$ cat src/rtl/elevador_pkg.sv
// Shared state codes, floor encodings and sensor helpers for the
// three-floor elevator call scheduler.
package elevador_pkg;

    localparam int NUM_FLOORS = 3;

    typedef enum logic [3:0] {
        IDLE      = 4'd0,
        MOVE_UP   = 4'd1,
        MOVE_DOWN = 4'd2,
        DOOR      = 4'd3,
        HALT      = 4'd4,
        FAULT     = 4'd15
    } state_e;

    localparam logic [1:0] FLOOR1 = 2'd1;
    localparam logic [1:0] FLOOR2 = 2'd2;
    localparam logic [1:0] FLOOR3 = 2'd3;

    function automatic logic sensor_onehot(input logic [NUM_FLOORS-1:0] f);
        return (f != 3'b000) && ((f & (f - 3'b001)) == 3'b000);
    endfunction

    function automatic logic [1:0] sensor_floor(input logic [NUM_FLOORS-1:0] f);
        logic [1:0] fl;
        case (f)
            3'b001:  fl = FLOOR1;
            3'b010:  fl = FLOOR2;
            3'b100:  fl = FLOOR3;
            default: fl = 2'd0;
        endcase
        return fl;
    endfunction

    function automatic logic [NUM_FLOORS-1:0] floor_mask(input logic [1:0] fl);
        logic [NUM_FLOORS-1:0] m;
        case (fl)
            FLOOR1:  m = 3'b001;
            FLOOR2:  m = 3'b010;
            FLOOR3:  m = 3'b100;
            default: m = 3'b000;
        endcase
        return m;
    endfunction

endpackage

$ cat src/rtl/elevator_call_scheduler_if.sv
// Call, sensor and status bundle between the car environment (master)
// and the scheduler (slave).
interface elevator_call_scheduler_if;
    import elevador_pkg::*;

    logic [NUM_FLOORS-1:0] p;
    logic [NUM_FLOORS-1:0] f;
    logic                  s;
    logic                  mup;
    logic                  mdw;
    logic                  door_open;
    logic [1:0]            floor;
    logic [NUM_FLOORS-1:0] pending;
    logic                  dir_up;
    logic                  fault;
    logic [3:0]            est;

    modport master (
        output p, f, s,
        input  mup, mdw, door_open, floor, pending, dir_up, fault, est
    );

    modport slave (
        input  p, f, s,
        output mup, mdw, door_open, floor, pending, dir_up, fault, est
    );
endinterface

$ cat src/rtl/elevator_door_timer.sv
// Loadable down-counter timing the door-open phase; done is high once the
// count has run out.
module elevator_door_timer #(
    parameter int DOOR_CYCLES = 20
) (
    input  logic clk,
    input  logic reset,
    input  logic load,
    input  logic restart,
    input  logic en,
    output logic done
);
    localparam int CW = (DOOR_CYCLES > 2) ? $clog2(DOOR_CYCLES) : 1;
    localparam logic [CW-1:0] RELOAD = CW'(DOOR_CYCLES - 1);

    logic [CW-1:0] cnt_r;

    // Reload on start or restart, otherwise count down to zero while enabled
    always_ff @(posedge clk) begin
        if (reset) begin
            cnt_r <= {CW{1'b0}};
        end else if (load || restart) begin
            cnt_r <= RELOAD;
        end else if (en && (cnt_r != {CW{1'b0}})) begin
            cnt_r <= cnt_r - CW'(1);
        end else begin
            cnt_r <= cnt_r;
        end
    end

    assign done = (cnt_r == {CW{1'b0}});
endmodule

$ cat src/rtl/elevator_call_scheduler.sv
// Collective-service call scheduler for a three-floor car: latches calls, tracks
// the car from the floor sensors and sequences motor, door, halt and fault states.
module elevator_call_scheduler
    import elevador_pkg::*;
#(
    parameter int DOOR_CYCLES  = 20,
    parameter int MOVE_TIMEOUT = 200
) (
    input  logic                     clk,
    input  logic                     reset,
    elevator_call_scheduler_if.slave io
);
    localparam int TW = $clog2(MOVE_TIMEOUT);

    state_e                state_r, state_s;
    logic [1:0]            floor_r;
    logic [NUM_FLOORS-1:0] pending_r, pending_s;
    logic                  dir_up_r, dir_up_s;
    logic                  mup_r, mdw_r, door_open_r, fault_r;
    logic [TW-1:0]         move_cnt_r;
    logic                  door_load_s, door_restart_s, door_done_s, door_en_s;

    logic [NUM_FLOORS-1:0] cur_mask_s, below_s, above_s, arr_mask_s, latch_s, calls_s;
    logic                  sensor_ok_s, sensor_bad_s, arrival_s, moving_s, timeout_s;
    logic                  stop_s, call_here_s, up_calls_s, down_calls_s, fault_cond_s;

    assign sensor_ok_s  = sensor_onehot(io.f);
    assign sensor_bad_s = (io.f != 3'b000) && !sensor_ok_s;
    assign arrival_s    = sensor_ok_s && (sensor_floor(io.f) != floor_r);
    assign arr_mask_s   = sensor_ok_s ? io.f : 3'b000;
    assign cur_mask_s   = floor_mask(floor_r);
    assign below_s      = cur_mask_s - 3'b001;
    assign above_s      = ~(below_s | cur_mask_s);
    assign moving_s     = (state_r == MOVE_UP) || (state_r == MOVE_DOWN);
    assign timeout_s    = (move_cnt_r == TW'(MOVE_TIMEOUT - 1));
    assign fault_cond_s = sensor_bad_s || (moving_s && timeout_s && !arrival_s);

    // A call for the floor the car is parked or loading at is served, never stored
    assign latch_s      = io.p & (((state_r == IDLE) || (state_r == DOOR)) ? ~cur_mask_s : 3'b111);
    assign calls_s      = pending_r | io.p;
    assign call_here_s  = (calls_s & cur_mask_s) != 3'b000;
    assign up_calls_s   = (pending_r & above_s) != 3'b000;
    assign down_calls_s = (pending_r & below_s) != 3'b000;
    assign stop_s       = ((calls_s & arr_mask_s) != 3'b000)
                       || ((state_r == MOVE_UP)   && (arr_mask_s == 3'b100))
                       || ((state_r == MOVE_DOWN) && (arr_mask_s == 3'b001));
    assign door_en_s    = (state_r == DOOR);

    elevator_door_timer #(.DOOR_CYCLES(DOOR_CYCLES)) u_door_timer (
        .clk     (clk),
        .reset   (reset),
        .load    (door_load_s),
        .restart (door_restart_s),
        .en      (door_en_s),
        .done    (door_done_s)
    );

    // Next state, call set and direction; fault outranks stop, stop outranks arrival
    always_comb begin
        state_s        = state_r;
        pending_s      = pending_r;
        dir_up_s       = dir_up_r;
        door_load_s    = 1'b0;
        door_restart_s = 1'b0;
        if (state_r == FAULT) begin
            state_s = FAULT;
        end else if (fault_cond_s) begin
            state_s = FAULT;
        end else if (io.s) begin
            state_s   = HALT;
            pending_s = pending_r | latch_s;
        end else begin
            pending_s = pending_r | latch_s;
            case (state_r)
                IDLE: begin
                    if (call_here_s) begin
                        state_s     = DOOR;
                        door_load_s = 1'b1;
                        pending_s   = (pending_r | latch_s) & ~cur_mask_s;
                    end else if (dir_up_r && up_calls_s) begin
                        state_s = MOVE_UP;
                    end else if (!dir_up_r && down_calls_s) begin
                        state_s = MOVE_DOWN;
                    end else if (up_calls_s) begin
                        state_s  = MOVE_UP;
                        dir_up_s = 1'b1;
                    end else if (down_calls_s) begin
                        state_s  = MOVE_DOWN;
                        dir_up_s = 1'b0;
                    end else begin
                        state_s = IDLE;
                    end
                end
                MOVE_UP, MOVE_DOWN: begin
                    if (arrival_s && stop_s) begin
                        state_s     = DOOR;
                        door_load_s = 1'b1;
                        pending_s   = (pending_r | io.p) & ~arr_mask_s;
                    end else begin
                        state_s = state_r;
                    end
                end
                DOOR: begin
                    if ((io.p & cur_mask_s) != 3'b000) begin
                        door_restart_s = 1'b1;
                    end else if (door_done_s) begin
                        state_s = IDLE;
                    end else begin
                        state_s = DOOR;
                    end
                end
                HALT:    state_s = IDLE;
                default: state_s = FAULT;
            endcase
        end
    end

    // State, call and direction registers
    always_ff @(posedge clk) begin
        if (reset) begin
            state_r   <= IDLE;
            pending_r <= 3'b000;
            dir_up_r  <= 1'b1;
        end else begin
            state_r   <= state_s;
            pending_r <= pending_s;
            dir_up_r  <= dir_up_s;
        end
    end

    // Position tracking; sensors are ignored once faulted
    always_ff @(posedge clk) begin
        if (reset) begin
            floor_r <= FLOOR1;
        end else if ((state_r != FAULT) && sensor_ok_s) begin
            floor_r <= sensor_floor(io.f);
        end else begin
            floor_r <= floor_r;
        end
    end

    // Watchdog on cycles spent moving since the last new floor sensor
    always_ff @(posedge clk) begin
        if (reset) begin
            move_cnt_r <= {TW{1'b0}};
        end else if (!moving_s || arrival_s) begin
            move_cnt_r <= {TW{1'b0}};
        end else if (!timeout_s) begin
            move_cnt_r <= move_cnt_r + TW'(1);
        end else begin
            move_cnt_r <= move_cnt_r;
        end
    end

    // Motor runs only while a move state persists, so a stop drops it on the same edge
    always_ff @(posedge clk) begin
        if (reset) begin
            mup_r       <= 1'b0;
            mdw_r       <= 1'b0;
            door_open_r <= 1'b0;
            fault_r     <= 1'b0;
        end else begin
            mup_r       <= (state_r == MOVE_UP)   && (state_s == MOVE_UP);
            mdw_r       <= (state_r == MOVE_DOWN) && (state_s == MOVE_DOWN);
            door_open_r <= (state_s == DOOR);
            fault_r     <= (state_s == FAULT);
        end
    end

    assign io.mup       = mup_r;
    assign io.mdw       = mdw_r;
    assign io.door_open = door_open_r;
    assign io.floor     = floor_r;
    assign io.pending   = pending_r;
    assign io.dir_up    = dir_up_r;
    assign io.fault     = fault_r;
    assign io.est       = state_r;
endmodule

$ cat src/flat_wrapper.sv
// flat-port wrapper written by rule: the top's interface ports become plain ports
module elevator_call_scheduler_flat import elevador_pkg::*;
#(
    parameter int DOOR_CYCLES  = 20,
    parameter int MOVE_TIMEOUT = 200
)
  (clk, reset, io_p, io_f, io_s, io_mup, io_mdw, io_door_open, io_floor, io_pending, io_dir_up, io_fault, io_est);
  elevator_call_scheduler_if io_i ();
  input  logic clk;
  input  logic reset;
  input wire logic [$bits(io_i.p)-1:0] io_p;
  input wire logic [$bits(io_i.f)-1:0] io_f;
  input wire logic [$bits(io_i.s)-1:0] io_s;
  output wire logic [$bits(io_i.mup)-1:0] io_mup;
  output wire logic [$bits(io_i.mdw)-1:0] io_mdw;
  output wire logic [$bits(io_i.door_open)-1:0] io_door_open;
  output wire logic [$bits(io_i.floor)-1:0] io_floor;
  output wire logic [$bits(io_i.pending)-1:0] io_pending;
  output wire logic [$bits(io_i.dir_up)-1:0] io_dir_up;
  output wire logic [$bits(io_i.fault)-1:0] io_fault;
  output wire logic [$bits(io_i.est)-1:0] io_est;
  assign io_i.p = io_p;
  assign io_i.f = io_f;
  assign io_i.s = io_s;
  assign io_mup = io_i.mup;
  assign io_mdw = io_i.mdw;
  assign io_door_open = io_i.door_open;
  assign io_floor = io_i.floor;
  assign io_pending = io_i.pending;
  assign io_dir_up = io_i.dir_up;
  assign io_fault = io_i.fault;
  assign io_est = io_i.est;
  elevator_call_scheduler #(.DOOR_CYCLES(DOOR_CYCLES), .MOVE_TIMEOUT(MOVE_TIMEOUT)) u_core (.clk(clk), .reset(reset), .io(io_i));
endmodule
$ cat config.mk
export PLATFORM = ihp-sg13g2
export DESIGN_NAME = elevator_call_scheduler_flat
export DESIGN_NICKNAME = d
export VERILOG_FILES = /design/src/rtl/elevador_pkg.sv /design/src/rtl/elevator_call_scheduler_if.sv /design/src/rtl/elevator_door_timer.sv /design/src/rtl/elevator_call_scheduler.sv /design/src/flat_wrapper.sv
export SDC_FILE = /design/constraint.sdc
export NUM_CORES = 1
export LEC_CHECK = 0
export ABC_AREA = 0
export BUFFER_PORTS_ARGS = -buffer_cell sg13g2_buf_2
export CAP_MARGIN = 20
export CORE_UTILIZATION = 47
export CTS_CLUSTER_SIZE = 5
export DETAILED_ROUTE_END_ITERATION = 6
export GPL_TIMING_DRIVEN = 1
export PLACE_DENSITY = 0.68
export SLEW_MARGIN = 20
export SYNTH_ARGS = -nofsm -noshare
export SYNTH_HDL_FRONTEND = slang
export SYNTH_SLANG_ARGS = --single-unit
$ cat constraint.sdc
create_clock -name clk -period 2.4 [get_ports clk]
set_clock_uncertainty 0.2 [all_clocks]
set_input_delay 0.12 -clock clk [delete_from_list [all_inputs] [get_ports clk]]
set_output_delay 0.12 -clock clk [all_outputs]
set_load 0.02 [all_outputs]
$ cat ihp-sg13g2_excerpts/config.mk
# Some lines of ihp-sg13g2/config.mk
# The design's config.mk overrides what is set with ?=.
export DONT_USE_CELLS += \
sg13g2_lgcp_1 \
sg13g2_sighold \
sg13g2_slgcp_1 \
sg13g2_dfrbp_2
export CORE_MARGIN ?= 17.5
export PLACE_DENSITY ?= 0.65
export MIN_ROUTING_LAYER    ?= Metal2
export MAX_ROUTING_LAYER    ?= Metal5
$ cat ihp-sg13g2_excerpts/tech.lef
# Some lines of ihp-sg13g2/lef/sg13g2_tech.lef
LAYER Metal2
  TYPE ROUTING ;
  DIRECTION VERTICAL ;
  PITCH 0.48 ;
  WIDTH 0.20 ;
END Metal2
LAYER Metal3
  TYPE ROUTING ;
  DIRECTION HORIZONTAL ;
  PITCH 0.42 ;
  WIDTH 0.20 ;
END Metal3
LAYER Metal4
  TYPE ROUTING ;
  DIRECTION VERTICAL ;
  PITCH 0.48 ;
  WIDTH 0.20 ;
END Metal4
LAYER Metal5
  TYPE ROUTING ;
  DIRECTION HORIZONTAL ;
  PITCH 0.42 ;
  WIDTH 0.20 ;
END Metal5
# Some lines of ihp-sg13g2/lef/sg13g2_stdcell.lef
SITE CoreSite
  CLASS CORE ;
  SIZE 0.48 BY 3.78 ;
END CoreSite
$ cat ihp-sg13g2_excerpts/setRC.tcl
# Some lines of ihp-sg13g2/setRC.tcl
# Resistance in kohm and capacitance in pF, per um of wire. Final timing uses extracted values instead.
set_layer_rc -layer Metal2 -resistance 2.53519E-03 -capacitance 1.69121E-04
set_layer_rc -layer Metal3 -resistance 1.54329E-03 -capacitance 1.82832E-04
set_layer_rc -layer Metal4 -resistance 6.31424E-04 -capacitance 1.66454E-04
set_layer_rc -layer Metal5 -resistance 6.84051E-04 -capacitance 8.57431E-05
set_wire_rc -signal -resistance 2.07259E-03 -capacitance 1.73072E-04
set_wire_rc -clock -resistance 2.48603E-03 -capacitance 1.44812E-04
$ cat ihp-sg13g2_excerpts/cells.lib
/* Parts of the Liberty data used for synthesis and timing (excerpt, values as in the source). It
   holds, for a selection of cell families, the type with the most total area after synthesis of run
   1. Some cells of the worst setup path after layout of run 1 are included. Delay tables are given
   for some arcs of that path, cut to the rows and columns near its slews and loads. Of an arc's
   conditions, only those that set its delay on the path are kept. Everything else is left out. */
/* ihp-sg13g2/lib/sg13g2_stdcell_typ_1p20V_25C.lib */
library (sg13g2_stdcell_typ_1p20V_25C) {
  delay_model : table_lookup;
  capacitive_load_unit (1,pf);
  leakage_power_unit : "1pW";
  time_unit : "1ns";
  voltage_unit : "1V";
  input_threshold_pct_fall : 50;
  input_threshold_pct_rise : 50;
  nom_temperature : 25;
  nom_voltage : 1.2;
  output_threshold_pct_fall : 50;
  output_threshold_pct_rise : 50;
  slew_lower_threshold_pct_fall : 20;
  slew_lower_threshold_pct_rise : 20;
  slew_upper_threshold_pct_fall : 80;
  slew_upper_threshold_pct_rise : 80;
  operating_conditions (sg13g2_stdcell_typ_1p20V_25C) {
    process : 1;
    temperature : 25;
    voltage : 1.2;
  }
  lu_table_template (TIMING_DELAY_7x7ds1) {
    variable_1 : input_net_transition;
    variable_2 : total_output_net_capacitance;
  }
  cell (sg13g2_a21oi_1) {
    area : 9.072;
    cell_leakage_power : 114.477;
    pin (Y) {
      direction : "output";
      function : "!((A1*A2)+B1)";
    }
    pin (A1) {
      direction : "input";
      capacitance : 0.00301392;
    }
    pin (A2) {
      direction : "input";
      capacitance : 0.00304949;
    }
    pin (B1) {
      direction : "input";
      capacitance : 0.00287829;
    }
  }
  cell (sg13g2_a21oi_2) {
    area : 14.5152;
    pin (Y) {
      direction : "output";
      function : "!((A1*A2)+B1)";
      timing () {
        related_pin : "A2";
        timing_sense : negative_unate;
        timing_type : combinational;
        cell_fall (TIMING_DELAY_7x7ds1) {
          index_1 ("0.174, 0.3294");
          index_2 ("0.001, 0.0468");
          values ( \
            "0.0866366, 0.20758", \
            "0.11129, 0.26087" \
          );
        }
      }
    }
    pin (A1) {
      direction : "input";
      capacitance : 0.00581304;
    }
    pin (A2) {
      direction : "input";
      capacitance : 0.00608028;
    }
    pin (B1) {
      direction : "input";
      capacitance : 0.00564011;
    }
  }
  cell (sg13g2_a221oi_1) {
    area : 14.5152;
    pin (Y) {
      direction : "output";
      function : "!((A1*A2)+(B1*B2)+C1)";
      timing () {
        related_pin : "B2";
        timing_sense : negative_unate;
        timing_type : combinational;
        when : "(A1 * !A2 * B1 * !C1)";
        cell_rise (TIMING_DELAY_7x7ds1) {
          index_1 ("0.0186, 0.0966");
          index_2 ("0.001, 0.0234");
          values ( \
            "0.107336, 0.3069", \
            "0.136267, 0.33759" \
          );
        }
      }
    }
    pin (A1) {
      direction : "input";
      capacitance : 0.00296655;
    }
    pin (A2) {
      direction : "input";
      capacitance : 0.00300247;
    }
    pin (B1) {
      direction : "input";
      capacitance : 0.00292453;
    }
    pin (B2) {
      direction : "input";
      capacitance : 0.00302059;
    }
    pin (C1) {
      direction : "input";
      capacitance : 0.0028559;
    }
  }
  cell (sg13g2_and2_1) {
    area : 9.072;
    pin (X) {
      direction : "output";
      function : "(A*B)";
      timing () {
        related_pin : "A";
        timing_sense : positive_unate;
        timing_type : combinational;
        cell_fall (TIMING_DELAY_7x7ds1) {
          index_1 ("0.0966, 0.174");
          index_2 ("0.001, 0.0234");
          values ( \
            "0.0899375, 0.147249", \
            "0.110853, 0.169767" \
          );
        }
      }
    }
    pin (A) {
      direction : "input";
      capacitance : 0.00254256;
    }
    pin (B) {
      direction : "input";
      capacitance : 0.00253612;
    }
  }
  cell (sg13g2_buf_1) {
    area : 7.2576;
    pin (X) {
      direction : "output";
      function : "A";
      timing () {
        related_pin : "A";
        timing_sense : positive_unate;
        timing_type : combinational;
        cell_fall (TIMING_DELAY_7x7ds1) {
          index_1 ("0.0186, 0.0966");
          index_2 ("0.001, 0.0234, 0.039");
          values ( \
            "0.0526983, 0.107891, 0.142774", \
            "0.0854813, 0.142136, 0.177085" \
          );
        }
      }
    }
    pin (A) {
      direction : "input";
      capacitance : 0.00226339;
    }
  }
  cell (sg13g2_dfrbpq_1) {
    area : 48.9888;
    cell_leakage_power : 510.516;
    pin (Q) {
      direction : "output";
      function : "IQ";
      timing () {
        related_pin : "CLK";
        timing_sense : non_unate;
        timing_type : rising_edge;
        cell_rise (TIMING_DELAY_7x7ds1) {
          index_1 ("0.0186, 0.0966");
          index_2 ("0.001, 0.0234");
          values ( \
            "0.156312, 0.221556", \
            "0.193883, 0.259702" \
          );
        }
      }
    }
    pin (CLK) {
      direction : "input";
      capacitance : 0.00276968;
    }
    pin (D) {
      direction : "input";
      capacitance : 0.00141962;
    }
    pin (RESET_B) {
      direction : "input";
      capacitance : 0.00508666;
    }
    ff (IQ,IQN) {
      clear : "RESET_B'";
      clocked_on : "CLK";
      next_state : "D";
    }
  }
  cell (sg13g2_nand2_1) {
    area : 7.2576;
    pin (Y) {
      direction : "output";
      function : "!(A*B)";
      timing () {
        related_pin : "B";
        timing_sense : negative_unate;
        timing_type : combinational;
        cell_fall (TIMING_DELAY_7x7ds1) {
          index_1 ("0.0966, 0.174, 0.3294");
          index_2 ("0.001, 0.0234, 0.039");
          values ( \
            "0.0596944, 0.16506, 0.229528", \
            "0.0739712, 0.196359, 0.264002", \
            "0.0923331, 0.247586, 0.323694" \
          );
        }
      }
    }
    pin (A) {
      direction : "input";
      capacitance : 0.00288593;
    }
    pin (B) {
      direction : "input";
      capacitance : 0.00297812;
    }
  }
  cell (sg13g2_nand3_1) {
    area : 9.072;
    cell_leakage_power : 87.1848;
    pin (Y) {
      direction : "output";
      function : "!(A*B*C)";
    }
    pin (A) {
      direction : "input";
      capacitance : 0.00287977;
    }
    pin (B) {
      direction : "input";
      capacitance : 0.00300949;
    }
    pin (C) {
      direction : "input";
      capacitance : 0.00297917;
    }
  }
  cell (sg13g2_nor2_1) {
    area : 7.2576;
    cell_leakage_power : 82.9235;
    pin (Y) {
      direction : "output";
      function : "!(A+B)";
    }
    pin (A) {
      direction : "input";
      capacitance : 0.00304068;
    }
    pin (B) {
      direction : "input";
      capacitance : 0.00291906;
    }
  }
  cell (sg13g2_o21ai_1) {
    area : 9.072;
    cell_leakage_power : 126.64;
    pin (Y) {
      direction : "output";
      function : "!((A1+A2)*B1)";
    }
    pin (A1) {
      direction : "input";
      capacitance : 0.00337155;
    }
    pin (A2) {
      direction : "input";
      capacitance : 0.0033406;
    }
    pin (B1) {
      direction : "input";
      capacitance : 0.00320963;
    }
  }
  cell (sg13g2_xor2_1) {
    area : 14.5152;
    pin (X) {
      direction : "output";
      function : "(A^B)";
      timing () {
        related_pin : "B";
        timing_sense : positive_unate;
        timing_type : combinational;
        when : "!A";
        cell_rise (TIMING_DELAY_7x7ds1) {
          index_1 ("0.0186, 0.0966, 0.174");
          index_2 ("0.001, 0.0234, 0.039");
          values ( \
            "0.0748588, 0.203347, 0.292217", \
            "0.106176, 0.236836, 0.326459", \
            "0.127468, 0.258204, 0.347816" \
          );
        }
      }
    }
    pin (A) {
      direction : "input";
      capacitance : 0.00574527;
    }
    pin (B) {
      direction : "input";
      capacitance : 0.00513561;
    }
  }
}
# After elaboration in Yosys (flattened, before gate mapping)
# Cells that the tools add are included.
[totals] regBits=27 latchBits=0 ram_bits=0 mem_bits_ro=0 out_inout_bits=14 word_cells=133 mem_count=0
[classes] addsub=4 mul=0 div_mod_pow=0 order_cmp=0 n_eq_ne=20 n_shift=0 muxes=35 bitwise_logic=21 n_reduce_logical=42
[ops] cell="2-to-1 mux 4 bit" count=9
[ops] cell="bitwise AND 3 bit" count=9
[ops] cell="nonzero test 3 bit" count=6
[ops] cell="== test 4 x 2 -> 1 bit (second input constant)" count=4
[ops] cell="one-hot mux 4 bit (4 select lines)" count=1
[ops] cell="2-to-1 mux 3 bit" count=5
[ops] cell="logical AND 1 bit" count=14
[ops] cell="2-to-1 mux 1 bit" count=12
[ops] cell="2-to-1 mux 5 bit" count=2
[ops] cell="NOT 3 bit" count=3
[ops] cell="bitwise OR 3 bit" count=3
[ops] cell="one-hot mux 3 bit (3 select lines)" count=1
[ops] cell="adder 8 x 1 -> 8 bit (second input constant)" count=1
[ops] cell="== test 4 x 1 -> 1 bit (second input constant)" count=2
[ops] cell="== test 4 bit (second input constant)" count=2
[ops] cell="== test 8 bit (second input constant)" count=1
[ops] cell="AND reduction 8 bit" count=1
[ops] cell="logical OR 1 bit" count=7
[ops] cell="== test 3 x 1 -> 1 bit (second input constant)" count=2
[ops] cell="== test 3 bit (second input constant)" count=2
[ops] cell="NOT 1 bit" count=6
[ops] cell="one-hot mux 2 bit (3 select lines)" count=1
[ops] cell="one-hot mux 3 bit (2 select lines)" count=1
[ops] cell="OR reduction 2 bit" count=3
[ops] cell="other kinds (17)" count=24

# Depth between registers and ports, before layout
# Gate-level depths: netlist of run 1.
[logic_depth] ltp_word=17 ltp_mapped=7 mapped_depth_nobuf=6

# Cells and area by module
# Synthesis of run 1 repeated with hierarchy kept, for this count alone.
[unflattened] cells_unflattened=223 area_unflattened_um2=3146.1
[modules_own_cells] mod="elevator_call_scheduler" instances=1 cells_each=189 area_per_inst_um2=2625.3 seq_area_each_um2=1028.8
[modules_own_cells] mod="elevator_door_timer" instances=1 cells_each=34 area_per_inst_um2=520.7 seq_area_each_um2=244.9

# Worst setup path before layout of run 1
# No wires, ideal clock.
[synth_timing] path_type="register to register" start="register u_core.floor_r[0] (netlist: u_core.io.floor[0])" end="register u_core.state_r[0] (netlist: u_core.io.est[0])" setup_ns=0.138 arrival_ns=1.159 required_time_ns=2.062 slack_ns=0.903 path_stages_with_launch=8 path_buffers=1 path_cell_list="dfrbpq_1 -> nor2b_2 -> a21oi_2 -> a221oi_1 -> buf_4 -> a21oi_2 -> and2_1 -> a221oi_1"
[synth_via] elab_chain_cells=15 word_cells_on_any_way=33 cone_classes="add/sub (1); eq/ne (4); mux (11); bitwise (6); reduce/logical (11)"
[synth_lines] item="start, declared" line="elevator_call_scheduler.sv:16" rtl="logic [1:0] floor_r;"
[synth_lines] item="start signal, assigned" line="elevator_call_scheduler.sv:136" rtl="floor_r <= sensor_floor(io.f);"
[synth_lines] item="start signal, assigned" line="elevator_call_scheduler.sv:138" rtl="floor_r <= floor_r;"
[synth_lines] item="== test 2 bit or == test 2 x 1 -> 1 bit (tied branches)" line="elevador_pkg.sv:37" rtl="case (fl)"
[synth_lines] item="one-hot mux 3 bit (3 select lines)" line="elevador_pkg.sv:37"
[synth_lines] item="subtractor 3 x 1 -> 3 bit" line="elevator_call_scheduler.sv:32" rtl="assign below_s = cur_mask_s - 3'b001;"
[synth_lines] item="bitwise OR 3 bit" line="elevator_call_scheduler.sv:33" rtl="assign above_s = ~(below_s | cur_mask_s);"
[synth_lines] item="NOT 3 bit" line="elevator_call_scheduler.sv:33"
[synth_lines] item="bitwise AND 3 bit" line="elevator_call_scheduler.sv:42" rtl="assign up_calls_s = (pending_r & above_s) != 3'b000;"
[synth_lines] item="nonzero test 3 bit" line="elevator_call_scheduler.sv:42"
[synth_lines] item="2-to-1 mux 4 bit" line="elevator_call_scheduler.sv:84" rtl="end else if (up_calls_s) begin"
[synth_lines] item="2-to-1 mux 4 bit" line="elevator_call_scheduler.sv:82" rtl="end else if (!dir_up_r && down_calls_s) begin"
[synth_lines] item="2-to-1 mux 4 bit" line="elevator_call_scheduler.sv:80" rtl="end else if (dir_up_r && up_calls_s) begin"
[synth_lines] item="2-to-1 mux 4 bit" line="elevator_call_scheduler.sv:76" rtl="if (call_here_s) begin"
[synth_lines] item="one-hot mux 4 bit (4 select lines)" line="elevator_call_scheduler.sv:74" rtl="case (state_r)"
[synth_lines] item="2-to-1 mux 4 bit" line="elevator_call_scheduler.sv:69" rtl="end else if (io.s) begin"
[synth_lines] item="2-to-1 mux 4 bit (*)" line="elevator_call_scheduler.sv:67" rtl="end else if (fault_cond_s) begin"
[synth_lines] item="2-to-1 mux 4 bit (*)" line="elevator_call_scheduler.sv:65" rtl="if (state_r == FAULT) begin"
[synth_lines] item="end signal, assigned" line="elevator_call_scheduler.sv:125" rtl="state_r <= state_s;"
[synth_lines] item="end, declared" line="elevator_call_scheduler.sv:15" rtl="state_e state_r, state_s;"
# Mark *: on every way between the ends. The rest lies on a longest branch, timed or not.
# A chain may end at the register's enable or synchronous reset.

# Worst setup path in the final report of run 1
[layout_timing] start="register u_core.state_r[1] (netlist: u_core.io.est[1])" end="register u_core.state_r[0] (netlist: u_core.io.est[0])"
[layout_via] elab_chain_cells=10 word_cells_on_any_way=21 cone_classes="eq/ne (5); mux (5); reduce/logical (11)"
[layout_lines] item="== test 4 x 1 -> 1 bit" line="elevator_call_scheduler.sv:34, elevator_call_scheduler.sv:45, elevator_call_scheduler.sv:74"
[layout_lines] item="logical AND 1 bit" line="elevator_call_scheduler.sv:45" rtl="|| ((state_r == MOVE_UP) && (arr_mask_s == 3'b100))"
[layout_lines] item="logical OR 1 bit" line="elevator_call_scheduler.sv:45"
[layout_lines] item="logical OR 1 bit" line="elevator_call_scheduler.sv:46" rtl="|| ((state_r == MOVE_DOWN) && (arr_mask_s == 3'b001));"
[layout_lines] item="logical AND 1 bit" line="elevator_call_scheduler.sv:95" rtl="if (arrival_s && stop_s) begin"
[layout_lines] item="2-to-1 mux 4 bit" line="elevator_call_scheduler.sv:95"
[layout_lines] item="one-hot mux 4 bit (4 select lines)" line="elevator_call_scheduler.sv:74"
[layout_lines] item="2-to-1 mux 4 bit" line="elevator_call_scheduler.sv:69"
[layout_lines] item="2-to-1 mux 4 bit" line="elevator_call_scheduler.sv:67"
[layout_lines] item="2-to-1 mux 4 bit (*)" line="elevator_call_scheduler.sv:65"
# Marked as above.

# The excerpt's cells in the synthesized netlist of run 1
[synth_cells_by_type] lib_cell="dfrbpq_1" count=26 total_area_um2=1273.7
[synth_cells_by_type] lib_cell="a21oi_1" count=21 total_area_um2=190.5
[synth_cells_by_type] lib_cell="nor2_1" count=22 total_area_um2=159.7
[synth_cells_by_type] lib_cell="o21ai_1" count=16 total_area_um2=145.2
[synth_cells_by_type] lib_cell="a221oi_1" count=9 total_area_um2=130.6
[synth_cells_by_type] lib_cell="nand3_1" count=11 total_area_um2=99.8
[synth_cells_by_type] lib_cell="xor2_1" count=6 total_area_um2=87.1
[synth_cells_by_type] lib_cell="nand2_1" count=8 total_area_um2=58.1
[synth_cells_by_type] lib_cell="and2_1" count=4 total_area_um2=36.3
[synth_cells_by_type] lib_cell="a21oi_2" count=2 total_area_um2=29.0
[synth_cells_by_type] lib_cell="buf_1" count=3 total_area_um2=21.8
[synth_cells_by_type] lib_cell="types not in the excerpt (23)" count=82 total_area_um2=829.1
[synth_cells_by_type] lib_cell="total" count=210 total_area_um2=3060.8

# Slew, load and delay along the final worst setup path of run 1
# Extracted parasitics: loads include the wires, and delays are computed at the effective capacitance, not at the whole load.
[layout_path_start] path_type="register to register" launch_clk_at_ns=0.2017
[layout_arcs] lib_cell="dfrbpq_1" pins="CLK->Q" edges="rise->rise" input_wire_delay_ns=0.0000 input_transition_ns=0.0594 fanout=2 load_pF=0.0074 cell_delay_ns=0.1948
[layout_arcs] lib_cell="buf_1" pins="A->X" edges="rise->rise" input_wire_delay_ns=0.0001 input_transition_ns=0.0404 fanout=8 load_pF=0.0344 cell_delay_ns=0.1551
[layout_arcs] lib_cell="xor2_1" pins="B->X" edges="rise->rise" input_wire_delay_ns=0.0005 input_transition_ns=0.1456 fanout=4 load_pF=0.0189 cell_delay_ns=0.2238
[layout_arcs] lib_cell="nand2_1" pins="B->Y" edges="rise->fall" input_wire_delay_ns=0.0002 input_transition_ns=0.1792 fanout=2 load_pF=0.0102 cell_delay_ns=0.1255
[layout_arcs] lib_cell="a221oi_1" pins="C1->Y" edges="fall->rise" input_wire_delay_ns=0.0001 input_transition_ns=0.0881 fanout=1 load_pF=0.0030 cell_delay_ns=0.1017
[layout_arcs] lib_cell="buf_1" pins="A->X" edges="rise->rise" input_wire_delay_ns=0.0000 input_transition_ns=0.1087 fanout=8 load_pF=0.0437 cell_delay_ns=0.2089
[layout_arcs] lib_cell="a21oi_2" pins="A2->Y" edges="rise->fall" input_wire_delay_ns=0.0005 input_transition_ns=0.1828 fanout=2 load_pF=0.0069 cell_delay_ns=0.1039
[layout_arcs] lib_cell="buf_1" pins="A->X" edges="fall->fall" input_wire_delay_ns=0.0000 input_transition_ns=0.0679 fanout=8 load_pF=0.0351 cell_delay_ns=0.1553
[layout_arcs] lib_cell="and2_1" pins="A->X" edges="fall->fall" input_wire_delay_ns=0.0007 input_transition_ns=0.1144 fanout=1 load_pF=0.0052 cell_delay_ns=0.1055
[layout_arcs] lib_cell="a221oi_1" pins="B2->Y" edges="fall->rise" input_wire_delay_ns=0.0000 input_transition_ns=0.0289 fanout=1 load_pF=0.0021 cell_delay_ns=0.1213
[layout_path_end] arrival_ns=1.6998 required_time_ns=2.2576 slack_ns=0.5578

==> summary.md, run 1 <==
| Metric | Value |
|---|---|
| Core area | `6060 µm²` |
| IO Count | `23` |
| Post-Route WL | `5676 µm` |
| Tcrit/Tclk final | `76.76%` |
| Share of post-route cells with drive strength above 1 | `13.19%` |
| Hold Crit Endpoint | `u_core.io.floor[0]$_SDFFE_PP1P_` |
| Min-Delay Path Depth | `4` |
| Max-fanout violation count | `0` |
| # setup viols final | `0` |
| First-pass GRT wire length | `9309 µm` |
| Iteration-0 DRC Markers | `102` |
| TritonCTS clock tree | `built` |
| Via count | `1,636` |
| Highest-count cells in the layout ignoring fill and taps | `dfrbpq_1 (26), tiehi (26), nor2_1 (22), buf_2 (22), a21oi_1 (21)` |
| I/O Buffers | `22` |
| FF-to-FF path depth | `9` |
| Total grt overflow | `0` |
| Worst Hold Class | `primary input to flip-flop` |
| Critical path class | `flip-flop to flip-flop` |
| Netlist cell types | `34` |
| Worst hold slack | `0.01795 ns` |
| TritonCTS Buffers | `5` |
| Max-slew violation total from the final report | `0` |
| Htree depth | `2` |
| Worst Path Arrival | `1.70 ns` |
| Final nets | `282` |
| Hold Vio Cnt, Final | `0` |
| Peak VDD IR | `1.874 mV` |
| Nature of the critical path endpoint | `flip-flop` |
| YS warnings | `1` |
| DR vias/cell | `5.993` |
| Tapcells | `0` |
| R2R Setup Slk | `0.56 ns` |
| Clock latency on the worst-skew pair | `0.20 ns` |
| Relative slew slack | `86.29%` |
| CTS Buffer Depth | `2` |
| DRT antenna net count | `0` |
| Gpl congestion | `0.4854` |
| Cell Rows | `20` |
| Hold path start | `io_f[1]` |
| Syn_area_per_cell | `14.58 µm²` |
| DR pass1 iterations | `4` |
| Worst-path clk slew | `0.06 ns` |
| Minimum clock period | `1.842 ns` |
| Syn Inst Count | `210` |
| Vias in the first global route | `1,650` |
| Setup bufs post-CTS | `0` |
| Max-cap violations | `0` |
| Final HPWL DP | `4380 µm` |
| Width of the die | `115.7 µm` |
| Die footprint | `13,390 µm²` |
| Largest net degree at the start of global routing | `9` |
| Reg2reg end | `u_core.io.est[0]$_SDFF_PP0_` |
| Resized cells post-CTS | `0` |
| PwrDens | `262.9 nW/µm²` |
| Initial Util | `50.51%` |
| Worst Tran Pin Value | `0.3437 ns` |
| Sequential fraction of the synthesis area | `41.61%` |
| Total global routing track utilization | `5.901%` |
| Antenna cells | `0` |
| Yosys top cell area share | `41.61%` |
| Leak | `165.7 nW` |
| Die span in y | `115.7 µm` |
| Synth top area cells | `dfrbpq_1 (42%), a21oi_1 (6.2%), nor2_1 (5.2%), o21ai_1 (4.7%), a221oi_1 (4.3%)` |
| Setup_tns | `0 ns` |
| Wire length per cell | `20.79 µm` |
| Residual DRC count | `0` |
| Initial antenna violation count | `0` |
| Worst R2R Start | `u_core.io.est[1]$_SDFF_PP0_` |
| Area growth syn-to-layout | `18.26%` |
| CTS root buf | `buf_4` |
| Status | `complete, no violations` |
| Synthesized cell area | `3061 µm²` |
| Startpoint class of the critical path | `flip-flop` |
| CTS Sinks | `26` |
| RSZ-0062 raised after global routing | `no` |
| Flops & latches, synth | `26` |
| Critical path required time | `2.26 ns` |
| Worst-path fanout max | `8` |
| Area leader, netlist | `dfrbpq_1` |
| Fmax | `0.5428 GHz` |
-- flip-flops by register name, summed over array words and instances, names as in the netlist --
signal                     flops
u_core.io.mup                  1
u_core.io.est                  4
u_core.move_cnt_r              8
u_core.io.pending              3
u_core.io.mdw                  1
u_core.io.door_open            1
u_core.io.floor                2
u_core.u_door_timer.cnt_r      5
u_core.io.dir_up               1
-- cells in the mapped netlist --
cell type   n
nand2_2     1
or3_2       1
xnor2_1     3
nand2b_2    1
nand2b_1   10
nand4_1     4
a21o_1      5
a221oi_1    9
or2_1       4
nand3_1    11
dfrbpq_1   26
nor2b_2     3
or4_1       2
nand2_1     8
nor2_2      1
buf_2       1
buf_8       1
mux2_1      1
buf_1       3
nor3_1     10
xor2_1      6
tiehi       1
and2_1      4
a21oi_1    21
nor2_1     22
nor4_1      6
o21ai_1    16
and3_1      2
or3_1       2
buf_4       1
nor2b_1     5
inv_1      14
a21oi_2     2
a22oi_1     3
-- critical path, cell delays in order (launching register included) --
cell      delay (ns)
dfrbpq_1        0.19
buf_1           0.16
xor2_1          0.22
nand2_1         0.13
a221oi_1        0.10
buf_1           0.21
a21oi_2         0.10
buf_1           0.16
and2_1          0.11
a221oi_1        0.12
-- logic make-up after synthesis --
family,count (synthesis),synth area share [%]
mux,1,0.5928
simple gates,97,29.22
buf+inv,20,4.742
compound gates,56,19.32
flops,26,41.61
other cells,1,0.2371
xor+xnor,9,4.268
-- timing repair --
action / 4_1_cts / 5_1_grt
hold endpoints to repair: 9 / 0
setup endpoints to repair: 0 / 0
hold buffers: 6 / 0
-- metrics by stage --
step / instance area, µm² / total power [mW] / std cells / util, % / setup WS, ns
3_3_place_gp: 3438 / 0.7741 / 260 / 56.74 / 0.6532
2_1_floorplan: 3242 / 0.7288 / 235 / - / 0.9030
4_1_cts: 3620 / 0.9535 / 273 / 59.73 / 0.5856
5_1_grt: 3620 / 0.9898 / 273 / 59.73 / 0.3688
6_report: 3620 / 0.9515 / 273 / 59.73 / 0.5578
3_5_place_dp: 3438 / 0.7715 / 260 / 56.74 / 0.6214
-- power by group --
part	internal [mW]	switching, mW
combinational	0.0619	0.0988
sequential	0.601	0.0126
clock	0.0797	0.0978
-- worst max-delay path by stage --
stage,to,start
6_report,u_core.io.est[0]$_SDFF_PP0_,u_core.io.est[1]$_SDFF_PP0_
4_1_cts,u_core.io.est[0]$_SDFF_PP0_,u_core.io.floor[0]$_SDFFE_PP1P_
5_1_grt,u_core.io.est[0]$_SDFF_PP0_,u_core.io.est[1]$_SDFF_PP0_
3_5_place_dp,u_core.io.est[0]$_SDFF_PP0_,u_core.io.floor[0]$_SDFFE_PP1P_
3_3_place_gp,u_core.io.est[0]$_SDFF_PP0_,u_core.io.floor[0]$_SDFFE_PP1P_
2_1_floorplan,u_core.io.est[0]$_SDFF_PP0_,u_core.io.floor[0]$_SDFFE_PP1P_
-- cell type report --
class	count	area, µm²
fill	342	2440
sequential	26	1274
multi-input combinational	163	1635
tie	26	188.7
timing repair buffer	37	362.9
clock buffer	5	72.58
clock inverter	2	10.89
inverter	14	76.20
-- metal layers --
metal,wire length [µm],global-route usage (%)
Metal2,2868,14.36
Metal3,2652,9.656
Metal4,155,0.2101
Metal5,0,0
Note: power is estimated with default switching activity, not from simulation.
==> run 2, diff against run 1 <==
==> constraint.sdc (replaced) <==
create_clock -name clk -period 1.75 [get_ports clk]
set_clock_uncertainty 0.2 [all_clocks]
set_input_delay 0.0875 -clock clk [delete_from_list [all_inputs] [get_ports clk]]
set_output_delay 0.0875 -clock clk [all_outputs]
set_load 0.02 [all_outputs]
==> summary.md, run 2 (synthesis results as in run 1) <==
| Metric | Value |
|---|---|
| DR WL Metal3 | `2441 µm (was 2652 µm)` |
| Initial antenna violation count | `0 (unchanged)` |
| Startpoint class of the critical path | `flip-flop (unchanged)` |
| TritonCTS clock tree | `built (unchanged)` |
| Final Cell Area | `3714 µm² (was 3620 µm²)` |
| PwrDens | `350.0 nW/µm² (was 262.9 nW/µm²)` |
| Nature of the critical path endpoint | `flip-flop (unchanged)` |
| Critical path required time | `1.63 ns (was 2.26 ns)` |
| Residual DRC count | `0 (unchanged)` |
| Metal4 wire length | `249 µm (was 155 µm)` |
| Critical path class | `flip-flop to flip-flop (unchanged)` |
| TritonCTS Buffers | `5 (unchanged)` |
| Leak | `161.8 nW (was 165.7 nW)` |
| Gpl congestion | `0.4831 (was 0.4854)` |
| DRT antenna net count | `0 (unchanged)` |
| Psw | `0.2748 mW (was 0.2092 mW)` |
| Final HPWL DP | `4492 µm (was 4380 µm)` |
| Worst Path Arrival | `1.53 ns (was 1.70 ns)` |
| Max reg flops | `8 (unchanged)` |
| Minimum clock period | `1.654 ns (was 1.842 ns)` |
| Final nets | `293 (was 282)` |
| Peak VDD IR | `1.407 mV (was 1.874 mV)` |
| Crit path cell chain | `buf_1 > nand4_1 > buf_1 > nand2_1 > a21oi_1 > nor3_1 > dlygate4sd3_1 (was buf_1 > xor2_1 > nand2_1 > a221oi_1 > buf_1 > a21oi_2 > buf_1 > and2_1 > a221oi_1)` |
| Share of total power in combinational logic | `17.6% (was 16.9%)` |
| Post-Route WL | `5705 µm (was 5676 µm)` |
| Routed Metal2 length | `3006 µm (was 2868 µm)` |
| Relative slew slack | `87.20% (was 86.29%)` |
| Die span in y | `115.7 µm (unchanged)` |
| Top reg by flops | `u_core.move_cnt_r (unchanged)` |
| Total global routing track utilization | `6.051% (was 5.901%)` |
| Slowest cell on crit path | `dlygate4sd3_1 (was xor2_1)` |
| Power share of the sequential group | `64.7% (was 64.4%)` |
| Worst Hold Class | `primary input to flip-flop (unchanged)` |
| Core area | `6060 µm² (unchanged)` |
| Most used cell, CP | `buf_1 (unchanged)` |
| Htree depth | `2 (unchanged)` |
| # setup viols final | `0 (unchanged)` |
| Max-fanout violation count | `0 (unchanged)` |
| Status | `complete, no violations (unchanged)` |
| CTS root buf | `buf_4 (unchanged)` |
| Via count | `1,671 (was 1,636)` |
| I/O Buffers | `22 (unchanged)` |
| Worst Tran Pin Value | `0.3209 ns (was 0.3437 ns)` |
| Die footprint | `13,390 µm² (unchanged)` |
| Vias in the first global route | `1,588 (was 1,650)` |
| Cell Rows | `20 (unchanged)` |
| First-pass GRT wire length | `9360 µm (was 9309 µm)` |
| Area growth syn-to-layout | `21.34% (was 18.26%)` |
| Largest stage delay on the critical path | `0.39 ns (was 0.22 ns)` |
| CTS Buffer Depth | `2 (unchanged)` |
| Hold Vio Cnt, Final | `0 (unchanged)` |
| Share of post-route cells with drive strength above 1 | `13.03% (was 13.19%)` |
| Wire length per cell | `20.09 µm (was 20.79 µm)` |
| DR pass1 iterations | `4 (unchanged)` |
| Clock latency on the worst-skew pair | `0.19 ns (was 0.20 ns)` |
| CTS Sinks | `26 (unchanged)` |
| Setup_tns | `0 ns (unchanged)` |
| Tcrit/Tclk final | `94.51% (was 76.76%)` |
| Fill cell count | `333 (was 342)` |
| Tapcells | `0 (unchanged)` |
| Iteration-0 DRC Markers | `69 (was 102)` |
| Max-cap violations | `0 (unchanged)` |
| Width of the die | `115.7 µm (unchanged)` |
| Post-DP Area | `3475 µm² (was 3438 µm²)` |
| Total grt overflow | `0 (unchanged)` |
| Clock network power share | `17.7% (was 18.7%)` |
| Worst-path fanout max | `8 (unchanged)` |
| Highest-count cells in the layout ignoring fill and taps | `dfrbpq_1 (26), tiehi (26), nor2_1 (22), buf_2 (22), a21oi_1 (20) (was dfrbpq_1 (26), tiehi (26), nor2_1 (22), buf_2 (22), a21oi_1 (21))` |
| Switching share of power | `21.14% (was 21.98%)` |
| Worst-path clk slew | `0.05 ns (was 0.06 ns)` |
| Largest net degree at the start of global routing | `9 (unchanged)` |
| Internal power | `1.025 mW (was 0.7422 mW)` |
| Antenna cells | `0 (unchanged)` |
| Initial Util | `50.51% (unchanged)` |
| Max-slew violation total from the final report | `0 (unchanged)` |
| DR vias/cell | `5.884 (was 5.993)` |
| Fmax | `0.6046 GHz (was 0.5428 GHz)` |
| IO Count | `23 (unchanged)` |
-- run 2: cell types whose count changed in the layout (fill, tap and decap cells not counted) --
cell,change
a21oi_1,-1
dlygate4sd3_1,+1
buf_1,+10
a21oi_2,+1
-- run 2: path summary, 6_finish.rpt --
check / slack [ns] / depth (start not counted) / startpoint / endpoint
max: 0.1 / 7 / u_core.io.est[0]$_SDFF_PP0_ / u_core.io.floor[1]$_SDFFE_PP0P_
max reg2reg: 0.1 / 7 / u_core.io.est[0]$_SDFF_PP0_ / u_core.io.floor[1]$_SDFFE_PP0P_
min: 0.04 / 4 / io_f[0] / u_core.io.floor[0]$_SDFFE_PP1P_
min reg2reg: 0.10 / 2 / u_core.move_cnt_r[2]$_SDFFE_PP0N_ / u_core.move_cnt_r[2]$_SDFFE_PP0N_
-- run 2: cell type report --
class	count	area [µm²]	share of cell area, %
Inverter	14	76.20	2.052
Sequential cell	26	1274	34.29
Clock buffer	5	72.58	1.954
Multi-Input combinational cell	163	1640	44.16
Tie cell	26	188.7	5.081
Clock inverter	2	10.89	0.2931
Timing Repair Buffer	48	451.8	12.16
-- run 2: through the flow --
step           hold WS, ns  power (mW)  setup WS, ns  cells  util, %
4_1_cts            0.03166       1.304       0.06499    279    60.60
3_3_place_gp       0.04848       1.065       0.08169    265    57.34
2_1_floorplan     -0.02608      0.9995        0.2530    235        -
3_5_place_dp       0.05026       1.063       0.08210    265    57.34
6_report           0.04409       1.300       0.09611    284    61.29
5_1_grt            0.06187       1.358      -0.01958    284    61.29
-- run 2: power by group through the flow --
stage / clock, mW / combinational (mW) / sequential [mW]
final: 0.230 / 0.229 / 0.841
after global routing: 0.260 / 0.255 / 0.842
after CTS: 0.241 / 0.223 / 0.840
after detailed placement: 0 / 0.212 / 0.851
after global placement: 0 / 0.215 / 0.851
after floorplan: 0 / 0.137 / 0.863
-- run 2: what timing repair did --
action                                 CTS  global route
setup buffers                            0             5
endpoints found under the hold margin    8             0
setup endpoints to repair                0             8
resized for setup                        0             1
hold buffers                             7             0
-- run 2: per-layer routing --
metal	global-route usage, %	vias up	share of wire (%)
Metal2	15.79	719	53
Metal1	-	890	-
Metal5	0	-	0.12
Metal4	0.3852	2	4.4
Metal3	8.977	60	43
-- run 2: worst max-delay path, delay by kind of cell, from the launching register on --
| kind | cells | cell delay, ns |
|---|---|---|
| buf+inv | 3 | 0.72 |
| simple gates | 3 | 0.36 |
| flops | 1 | 0.19 |
| compound gates | 1 | 0.07 |
==> run 3, diff against run 2 <==
--- a/config.mk
+++ b/config.mk
@@ -8,11 +8,10 @@
 export ABC_AREA = 0
 export BUFFER_PORTS_ARGS = -buffer_cell sg13g2_buf_2
 export CAP_MARGIN = 20
-export CORE_UTILIZATION = 47
+export CORE_UTILIZATION = 40
 export CTS_CLUSTER_SIZE = 5
 export DETAILED_ROUTE_END_ITERATION = 6
 export GPL_TIMING_DRIVEN = 1
-export PLACE_DENSITY = 0.68
 export SLEW_MARGIN = 20
 export SYNTH_ARGS = -nofsm -noshare
 export SYNTH_HDL_FRONTEND = slang
==> summary.md, run 3 (synthesis results as in run 1) <==
| Metric | Value |
|---|---|
| DRT antenna net count | `0 (unchanged)` |
| IO Count | `23 (unchanged)` |
| Worst Path Arrival | `1.58 ns (was 1.53 ns)` |
| Max-slew violation total from the final report | `0 (unchanged)` |
| Core area | `7225 µm² (was 6060 µm²)` |
| Metal4 Usage GRT | `0% (was 0.3852%)` |
| Wire length per cell | `20.84 µm (was 20.09 µm)` |
| Highest-count cells in the layout ignoring fill and taps | `dfrbpq_1 (26), tiehi (26), buf_2 (23) (was dfrbpq_1 (26), tiehi (26), nor2_1 (22), buf_2 (22), a21oi_1 (20))` |
| Gpl congestion | `0.4676 (was 0.4831)` |
| Tapcells | `0 (unchanged)` |
| Width of the die | `122.5 µm (was 115.7 µm)` |
| I/O Buffers | `22 (unchanged)` |
| DR pass1 iterations | `4 (unchanged)` |
| Total grt overflow | `0 (unchanged)` |
| Htree depth | `2 (unchanged)` |
| Status | `complete, no violations (unchanged)` |
| Minimum clock period | `1.706 ns (was 1.654 ns)` |
| First-pass GRT wire length | `9763 µm (was 9360 µm)` |
| Startpoint class of the critical path | `primary input (was flip-flop)` |
| Worst-path fanout max | `8 (unchanged)` |
| Power share of the sequential group | `64.0% (was 64.7%)` |
| Post-Route WL | `5897 µm (was 5705 µm)` |
| Critical path class | `primary input to flip-flop (was flip-flop to flip-flop)` |
| Fin cells | `283 (was 284)` |
| Tcrit/Tclk final | `97.51% (was 94.51%)` |
| Leak | `230.2 nW (was 161.8 nW)` |
| Psw | `0.2930 mW (was 0.2748 mW)` |
| Buf+Inv Stages, Crit Path | `3 (unchanged)` |
| Switching share of power | `22.22% (was 21.14%)` |
| Nature of the critical path endpoint | `flip-flop (unchanged)` |
| Internal power | `1.025 mW (about the same)` |
| CTS Buffer Depth | `2 (unchanged)` |
| Clock network power share | `18.6% (was 17.7%)` |
| Slowest cell on crit path | `dlygate4sd3_1 (unchanged)` |
| Die footprint | `15,000 µm² (was 13,390 µm²)` |
| Iteration-0 DRC Markers | `91 (was 69)` |
| Most Used Layer, Global Route | `Metal2 (unchanged)` |
| TritonCTS clock tree | `built (unchanged)` |
| Max-cap violations | `0 (unchanged)` |
| Antenna cells | `0 (unchanged)` |
| Via count | `1,674 (was 1,671)` |
| Worst Hold Class | `primary input to flip-flop (unchanged)` |
| Largest net degree at the start of global routing | `9 (unchanged)` |
| Worst-path clk slew | `0.06 ns (was 0.05 ns)` |
| Relative slew slack | `89.61% (was 87.20%)` |
| Max-fanout violation count | `0 (unchanged)` |
| Initial Util | `42.37% (was 50.51%)` |
| Share of total power in combinational logic | `17.5% (was 17.6%)` |
| Initial antenna violation count | `0 (unchanged)` |
| Worst Tran Pin Value | `0.2605 ns (was 0.3209 ns)` |
| PwrDens | `353.9 nW/µm² (was 350.0 nW/µm²)` |
| Residual DRC count | `0 (unchanged)` |
| Final HPWL DP | `4522 µm (was 4492 µm)` |
| Cell Rows | `22 (was 20)` |
| Crit path cell chain | `dlygate4sd3_1 > buf_2 > nand2b_2 > o21ai_1 > a22oi_1 > or3_2 > nand3_1 > buf_1 > and3_1 (was buf_1 > nand4_1 > buf_1 > nand2_1 > a21oi_1 > nor3_1 > dlygate4sd3_1)` |
| Top reg by flops | `u_core.move_cnt_r (unchanged)` |
| Final Cell Area | `3727 µm² (was 3714 µm²)` |
| Placed cells | `264 (was 265)` |
| Area growth syn-to-layout | `21.75% (was 21.34%)` |
| Die span in y | `122.5 µm (was 115.7 µm)` |
| Largest stage delay on the critical path | `0.36 ns (was 0.39 ns)` |
| Final nets | `292 (was 293)` |
| Post-DP Area | `3467 µm² (was 3475 µm²)` |
| Clock latency on the worst-skew pair | `0.20 ns (was 0.19 ns)` |
| TritonCTS Buffers | `5 (unchanged)` |
| Fmax | `0.5860 GHz (was 0.6046 GHz)` |
| Critical path required time | `1.62 ns (was 1.63 ns)` |
| CP delay by family, top | `simple AND/OR/NAND/NOR gates (was buffers and inverters)` |
| Share of post-route cells with drive strength above 1 | `14.84% (was 13.03%)` |
| DR vias/cell | `5.915 (was 5.884)` |
| Metal2 usage | `14.26% (was 15.79%)` |
| Metal3 usage | `8.692% (was 8.977%)` |
| Peak VDD IR | `1.513 mV (was 1.407 mV)` |
| Total global routing track utilization | `5.560% (was 6.051%)` |
| CTS Sinks | `26 (unchanged)` |
| Hold Vio Cnt, Final | `0 (unchanged)` |
| # setup viols final | `0 (unchanged)` |
| Vias in the first global route | `1,664 (was 1,588)` |
| CTS root buf | `buf_4 (unchanged)` |
| Max reg flops | `8 (unchanged)` |
==> run 3: changes by cell type in the layout (fill, tap and decap cells not counted) <==
cell	delta
a21o_1	-1
nor4_2	+2
nor2_1	-1
buf_1	-1
buf_2	+1
a21o_2	+1
nor2_2	+1
dlygate4sd3_1	-1
nor4_1	-2
==> run 3: layer usage <==
metal | share of wire (%) | wire length, µm
Metal2 | 55 | 3237
Metal3 | 44 | 2574
Metal4 | 1.5 | 86
Metal5 | 0 | 0
==> run 3: worst min-delay path: stages <==
cell and delay [ns]:
buf_2 0.10, xor2_1 0.07, a21oi_1 0.08, nor3_1 0.05
==> run 3: area by class of cell <==
type / instances / area (µm²)
Clock buffer: 5 / 72.58
Clock inverter: 2 / 10.89
Fill cell: 450 / 3498
Inverter: 14 / 76.20
Multi-Input combinational cell: 163 / 1667
Sequential cell: 26 / 1274
Tie cell: 26 / 188.7
Timing Repair Buffer: 47 / 437.3
==> run 3: power by group through the flow <==
| stage | combinational (mW) | clock, mW | sequential, mW |
|---|---|---|---|
| after floorplan | 0.137 | 0 | 0.863 |
| after global placement | 0.212 | 0 | 0.855 |
| after detailed placement | 0.208 | 0 | 0.855 |
| after CTS | 0.217 | 0.258 | 0.843 |
| after global routing | 0.255 | 0.280 | 0.845 |
| final | 0.230 | 0.245 | 0.844 |
==> run 3: final timing paths <==
| check | from | end | slack, ns | cells after the start |
|---|---|---|---|---|
| worst max-delay path | io_f[0] | u_core.io.door_open$_SDFF_PP0_ | 0.04 | 9 |
| worst min-delay path | io_f[2] | u_core.io.floor[1]$_SDFFE_PP0P_ | 0.02 | 4 |
| worst max register to register | u_core.io.est[1]$_SDFF_PP0_ | u_core.io.door_open$_SDFF_PP0_ | 0.13 | 8 |
| worst min register to register | u_core.move_cnt_r[2]$_SDFFE_PP0N_ | u_core.move_cnt_r[2]$_SDFFE_PP0N_ | 0.10 | 2 |
==> run 3: repair_timing <==
item	4_1_cts	5_1_grt
setup buffers	0	6
hold buffers	6	0
resized for setup	0	6
endpoints found under the hold margin	6	0
setup endpoints to repair	0	8
==> run 3: per-stage QoR <==
step	total power, mW	utilization [%]	setup WS (ns)	hold slack (ns)	setup TNS, ns
after floorplan	0.9995	-	0.2530	-0.02608	0
after global placement	1.067	47.99	0.1791	0.07730	0
after detailed placement	1.063	47.99	0.1555	0.07559	0
after CTS	1.318	50.50	0.06226	0.004569	0
after global routing	1.380	51.58	-0.004725	0.02904	-0.004725
final	1.319	51.58	0.04357	0.01919	0
